===== src/rtl/fixed_point_multiplier.sv =====
// Sequential UQ6.4 x UQ6.4 multiplier using shift-add, one multiplier bit per cycle.
// Optional build macro FIXED_POINT_MULTIPLIER_SATURATE_EN clamps p to 10'h3FF on overflow.
module fixed_point_multiplier (
  input  logic       clk,
  input  logic       rst,
  input  logic       start,
  input  logic [9:0] A,
  input  logic [9:0] B,
  output logic       busy,
  output logic       done,
  output logic [9:0] p,
  output logic       ov
);

  typedef enum logic [1:0] {
    IDLE = 2'd0,
    CALC = 2'd1,
    DONE = 2'd2
  } state_t;

  localparam logic [3:0] LAST_ITER = 4'd9;

  state_t      state, state_nxt;
  logic [19:0] mcand;    // multiplicand, shifted left once per iteration
  logic [9:0]  mplier;   // multiplier, shifted right so bit 0 is the current bit
  logic [19:0] acc;
  logic [3:0]  cnt;

  logic [19:0] acc_add;
  logic        ov_nxt;
  logic [9:0]  p_nxt;

  // NOTE: every variable driven in always_comb gets a default first, so no latch is inferred.
  always_comb begin
    state_nxt = state;
    case (state)
      IDLE:    if (start) state_nxt = CALC;
      CALC:    if (cnt == LAST_ITER) state_nxt = DONE;
      DONE:    state_nxt = IDLE;
      default: state_nxt = IDLE;
    endcase
  end

  // The final iteration's sum feeds the result registers on the same edge that enters DONE.
  assign acc_add = acc + (mplier[0] ? mcand : 20'd0);
  assign ov_nxt  = |acc_add[19:14];

`ifdef FIXED_POINT_MULTIPLIER_SATURATE_EN
  assign p_nxt = ov_nxt ? 10'h3FF : acc_add[13:4];
`else
  assign p_nxt = acc_add[13:4];
`endif

  // NOTE: sequential state uses non-blocking assignments so all registers update together.
  always_ff @(posedge clk) begin
    if (rst) state <= IDLE;
    else     state <= state_nxt;
  end

  // NOTE: the operand and accumulator registers are small flops, not memories, so they are reset too.
  always_ff @(posedge clk) begin
    if (rst) begin
      mcand  <= '0;
      mplier <= '0;
      acc    <= '0;
      cnt    <= '0;
      p      <= '0;
      ov     <= 1'b0;
    end else begin
      case (state)
        IDLE: begin
          if (start) begin
            mcand  <= {10'd0, A};
            mplier <= B;
            acc    <= '0;
            cnt    <= '0;
          end
        end
        CALC: begin
          acc    <= acc_add;
          mcand  <= mcand << 1;
          mplier <= mplier >> 1;
          if (cnt == LAST_ITER) begin
            cnt <= '0;
            p   <= p_nxt;
            ov  <= ov_nxt;
          end else begin
            cnt <= cnt + 4'd1;
          end
        end
        default: ;
      endcase
    end
  end

  assign busy = (state != IDLE);
  assign done = (state == DONE);

endmodule


===== config.mk =====
export PLATFORM = ihp-sg13g2
export DESIGN_NAME = fixed_point_multiplier
export DESIGN_NICKNAME = d
export VERILOG_FILES = /design/src/rtl/fixed_point_multiplier.sv
export SDC_FILE = /design/constraint.sdc
export NUM_CORES = 1
export LEC_CHECK = 0
export CAP_MARGIN = 20
export CORE_MARGIN = 35
export CORE_UTILIZATION = 57
export CTS_BUF_LIST = sg13g2_buf_8
export DETAILED_ROUTE_END_ITERATION = 6
export DONT_BUFFER_PORTS = 1
export PLACE_DENSITY = 0.78
export SLEW_MARGIN = 20
export SYNTH_ARGS = -nofsm -noshare
export SYNTH_HDL_FRONTEND = slang
export SYNTH_SLANG_ARGS = --single-unit

===== constraint.sdc =====
create_clock -name clk -period 4.14 [get_ports clk]
set_input_delay 0.414 -clock clk [delete_from_list [all_inputs] [get_ports clk]]
set_output_delay 0.414 -clock clk [all_outputs]
set_load 0.05 [all_outputs]

==> run metrics, run 1 <==
die extent in y=191.9 um; number of port buffers=0; CP max-delay cell=dfrbpq_1; mux cell area share after synthesis=0.002143; DR iter-0 viols=195; final net count=702; number of vias per cell=6.059; Main synth FF type=dfrbpq_1; Root Driver=buf_8; tap cells=0; DP HPWL=11790 um; Diodes inserted=0; violated checks=max-fanout violations; die area=36820 um2; gpl congestion=0.4898; crit start category=flip-flop; simple-gate portion of the synthesized area=0.2393; first-pass GRT wire length=24930 um; number of max-fanout violations in the final report=1; Hold Vio Cnt, Final=0; CP required=4.23 ns; Placement Rows=31; Seq/Total Area, Yosys=0.3876; crit-path most repeated cell=buf_1; final worst path period need=2.504 ns; fmax=399.4 MHz; worst relative slew slack=0.8102; Multi-input gate area=4289 um2; RSZ-0062 raised after global routing=no; final setup violation count=0; PostCTS Resize Cnt=0; #FFs+latches synth=67; WL final=15540 um; Clock Latency Late Sink=0.23 ns; area of the mapped netlist=8470 um2; Yosys Warn Count=1; WP data arrival=2.60 ns; worst-path maximum fanout=8; # IOs=36; FF/Latch Area=3282 um2; setup bufs post-CTS=0; largest family of logic cells by synthesized area=simple AND/OR/NAND/NOR gates; Synth-to-Final Area Change=5.998%; Vias=4181; router iterations before antenna repair=5; Yosys cell types=37; TritonCTS clock tree=built; DR WL/cell=22.52 um; max-slew violations=0; Max Clock Skew=0.003902 ns; post-route cell area=8978 um2; GRT Total Usage=0.05750; htree depth=4; commonest cells after routing, fill and taps aside=85 x nand2_1, 75 x nor2_1, 70 x a21oi_1; clock sink count=67; fill count=769; Initial Utilization=0.5952; CTS Buf Count=17; Crit Path Category=reg2reg; critical path cell sequence=buf_1, buf_1, buf_1, buf_1, nand2_1, nor4_1, nor3_1, nor3_1, a21o_1, a21o_2, or4_1, nand4_1, xor2_1, nor4_2, a221oi_1; Compound-Gate Fraction of Synth Area=0.2032; MaxCap Viol Count=0; commonest non-fill, non-tap cell in the layout=nand2_1; max incr delay on CP=0.23 ns; Hold Buf Count CTS=0; Max IR drop VDD=2.358 mV; Synth Instances=619; largest net degree at the start of global routing=46; Tot Pwr=0.001491 W; number of global-route vias before repair=4022; TNS Setup=0 ns; share of cells above drive strength 1=0.03768; die width=191.9 um; ANT nets after route=0; initial antenna violation count=0; Placed Area=8506 um2; outcome=complete, but fails checks; post-synthesis xor/xnor area fraction=0.06170; grt ovf=0; core box area=14230 um2; Least-Margin Pin Slew=0.4758 ns; Avg Inst Size Synth=13.68 um2; Crit. End Element=flip-flop; clock-pin transition on the worst setup and hold timing paths=0.03 ns; drt drc=0; clk buf depth=2; pwr dens=166.0 nW/um2; fin crit share=0.6048; Leak=360.0 nW; Hold Crit Class=in2reg
-- report_power, final --
part / total, W / internal, W / switching (W)
clock: 0.000504 / 0.000308 / 0.000196
sequential: 0.000908 / 0.000896 / 0.0000120
combinational: 0.0000792 / 0.0000228 / 0.0000564
total: 0.00149 / 0.00123 / 0.000264
-- final cells by class --
type                            count  share of cell area
Sequential cell                    67              0.3656
Inverter                           32             0.02001
Clock inverter                     13            0.007882
Multi-Input combinational cell    457              0.4778
Clock buffer                       17             0.04466
Tie cell                           67             0.05416
Timing Repair Buffer               37             0.02991
-- final timing paths --
check | start | to | slack [ns] | depth (start not counted)
max | mplier[0]$_SDFFE_PP0P_ | ov$_SDFFE_PP0P_ | 1.64 | 15
min | rst | p[7]$_SDFFE_PP0P_ | 0.25 | 1
max reg2reg | mplier[0]$_SDFFE_PP0P_ | ov$_SDFFE_PP0P_ | 1.64 | 15
min reg2reg | mplier[7]$_SDFFE_PP0P_ | mplier[7]$_SDFFE_PP0P_ | 0.31 | 2
-- logic make-up after synthesis --
family | count (synthesis)
compound gates | 173
xor+xnor | 36
buf+inv | 94
flops | 67
mux | 1
other cells | 1
simple gates | 247
-- synthesized netlist by cell type, types with 4 or more instances --
library cell	number	area, um2
a21oi_1	70	635.0
nand3_1	17	154.2
nand2_1	85	616.9
dfrbpq_1	67	3282
a221oi_1	7	101.6
a21o_1	12	152.4
buf_4	8	116.1
nand3b_1	4	50.80
or2_1	5	45.36
nor2b_1	8	72.58
a22oi_1	30	325.5
and2_1	12	108.9
xnor2_1	23	333.8
nor2_1	75	544.3
inv_1	29	157.9
nor3_1	21	190.5
buf_8	11	259.5
nand4_1	7	76.20
xor2_1	13	188.7
buf_1	33	239.5
o21ai_1	51	462.7
buf_2	9	81.65
-- per-layer routing --
metal   wire (um)  track usage
Metal5          4            0
Metal2       8204       0.1489
Metal4        766            0
Metal3       6561      0.08757
-- flip-flops by register name, summed over array words and instances (netlist names) --
register,cells
ov,1
acc,20
cnt,4
mplier,10
p,10
mcand,20
state,2
-- per-stage QoR --
step / instances / worst slack (ns) / hold WS [ns] / utilization
2_1_floorplan: 685 / 2.406 / 0.2839 / -
3_3_place_gp: 660 / 1.806 / 0.2955 / 0.5977
3_5_place_dp: 660 / 1.676 / 0.2998 / 0.5977
4_1_cts: 690 / 1.683 / 0.2517 / 0.6309
5_1_grt: 690 / 1.429 / 0.2515 / 0.6309
6_report: 690 / 1.636 / 0.2478 / 0.6309
-- worst max-delay path, delay by kind of cell, from the launching register on --
kind                      cells  cell delay [ns]
DFF                           1             0.23
buffers and inverters         4             0.74
xor gates and xnor gates      1             0.14
and+or+nand+nor               7             0.86
AOI/OAI and AO/OA             3             0.40
(Power assumes the default switching activity.)
==> run 2, diff against run 1 <==
PLACE_DENSITY = 0.81   (was 0.78)
clock period = 2.1 ns   (was 4.14 ns; I/O delays follow)
==> run metrics, run 2 (synthesis gave the netlist of run 1 again) <==
crit-path most repeated cell=a221oi_1; final setup violation count=0 (unchanged); fmax=511.9 MHz (+28%); critical path cell sequence=buf_2, nand2_1, a221oi_1, and2_2, nor3_1, a221oi_1, a21o_1, xnor2_1, xnor2_1, nand4_1, nor4_2, a221oi_1; MaxCap Viol Count=0 (unchanged); Max IR drop VDD=3.887 mV (+65%); number of global-route vias before repair=4022 (unchanged); largest registers=acc x20, mcand x20; ANT nets after route=0 (unchanged); max-slew violations=0 (unchanged); tap cells=0 (unchanged); Hold Crit Class=in2reg; drt drc=0 (unchanged); Crit Path Category=reg2reg; Vias=4266 (+2.0%); number of vias per cell=6.129 (+1.2%); first-pass GRT wire length=24610 um (-1.3%); commonest non-fill, non-tap cell in the layout=nand2_1; Least-Margin Pin Slew=0.5001 ns (+0.02432 ns); Max Clock Skew=0.007314 ns (+0.003411 ns); worst-path maximum fanout=7 (-1); DP HPWL=11850 um (+0.51%); WP data arrival=2.04 ns (-0.56 ns); WL final=15490 um (-0.30%); Placement Rows=31 (unchanged); number of max-fanout violations in the final report=1 (unchanged); Diodes inserted=0 (unchanged); core box area=14230 um2 (unchanged); CP required=2.19 ns (-2.04 ns); share of cells above drive strength 1=0.04598 (+0.008296); final worst path period need=1.954 ns (-0.5504 ns); post-placement cell count=664 (+0.61%); DR iter-0 viols=280 (+44%); # IOs=36 (unchanged); grt ovf=0 (unchanged); CP max-delay cell=dfrbpq_2; fin crit share=0.9303 (+0.3254); worst relative slew slack=0.8005 (-0.009700); Leak=365.7 nW (+1.6%); initial antenna violation count=0 (unchanged); final net count=708 (+0.85%); clock-pin transition on the worst setup and hold timing paths=0.03 ns (about the same); commonest cells after routing, fill and taps aside=85 x nand2_1, 75 x nor2_1, 70 x a21oi_1; clk buf depth=2 (unchanged); Root Driver=buf_8; TritonCTS clock tree=built; final std cells w/o fill=696 (+0.87%); die width=191.9 um (unchanged); pwr dens=324.7 nW/um2 (+96%); CTS Buf Count=17 (unchanged); max incr delay on CP=0.22 ns (about the same); Crit. End Element=flip-flop; number of port buffers=0 (unchanged); router iterations before antenna repair=4 (-1); clock sink count=67 (unchanged); violated checks=max-fanout violations; largest net degree at the start of global routing=46 (unchanged); gpl congestion=0.4916 (+0.37%); GRT Total Usage=0.05639 (-0.001108); die area=36820 um2 (unchanged); DR WL/cell=22.26 um (-1.2%); htree depth=4 (unchanged); crit start category=flip-flop; Hold Buf Count CTS=0 (unchanged); Hold Vio Cnt, Final=0 (unchanged); die extent in y=191.9 um (unchanged); Clock Latency Late Sink=0.22 ns (about the same); outcome=complete, but fails checks; TNS Setup=0 ns (unchanged); Synth-to-Final Area Change=6.705%; Initial Utilization=0.5952 (unchanged); RSZ-0062 raised after global routing=no
-- run 2: final cells by class --
| cell class | count | area (um2) |
|---|---|---|
| sequential | 67 | 3284 |
| clock buffer | 17 | 401.0 |
| multi-input combinational | 457 | 4291 |
| fill | 732 | 5193 |
| clock inverter | 13 | 70.76 |
| timing repair buffer | 43 | 324.8 |
| tie | 67 | 486.3 |
| inverter | 32 | 179.6 |
-- run 2: worst max-delay path: cells and delay by family, from the launching register on --
kind	cells	cell delay, ns
AO/OA/AOI/OAI	4	0.64
flip-flops	1	0.22
AND/OR/NAND/NOR	5	0.55
buffers and inverters	1	0.13
XOR/XNOR	2	0.28
-- run 2: layer usage --
metal / wire, um / vias up / track usage
Metal1: - / 2210 / -
Metal2: 8264 / 1906 / 0.1464
Metal3: 6446 / 148 / 0.08512
Metal4: 766 / 2 / 0.0005950
Metal5: 13 / - / 0
-- run 2: final timing paths --
path | start | cells after the start | slack, ns | endpoint
worst max register to register | mplier[0]$_SDFFE_PP0P_ | 12 | 0.15 | ov$_SDFFE_PP0P_
worst min register to register | mplier[8]$_SDFFE_PP0P_ | 2 | 0.31 | mplier[8]$_SDFFE_PP0P_
worst max-delay path | mplier[0]$_SDFFE_PP0P_ | 12 | 0.15 | ov$_SDFFE_PP0P_
worst min-delay path | rst | 1 | 0.04 | p[4]$_SDFFE_PP0P_
-- run 2: timing repair --
action,CTS,global route
setup endpoints to repair,0,3
gates resized for setup,0,4
setup buffers,0,2
-- run 2: stage by stage --
| stage | util | setup WS (ns) | hold WS (ns) | power [W] | area, um2 |
|---|---|---|---|---|---|
| floorplan | - | 0.3658 | 0.2839 | 0.001946 | 8949 |
| global placement | 0.5999 | 0.1891 | 0.2921 | 0.001951 | 8537 |
| detailed placement | 0.5999 | 0.1080 | 0.2899 | 0.001959 | 8537 |
| CTS | 0.6330 | 0.07788 | 0.03795 | 0.002946 | 9009 |
| global route | 0.6351 | 0.02573 | 0.03155 | 0.003022 | 9038 |
| finish | 0.6351 | 0.1464 | 0.04149 | 0.002934 | 9038 |
-- run 2: report_power, final --
group	internal, W	switching [W]	total, W
combinational	0.0000469	0.000111	0.000158
sequential	0.00177	0.0000246	0.00179
clock	0.000607	0.000378	0.000985
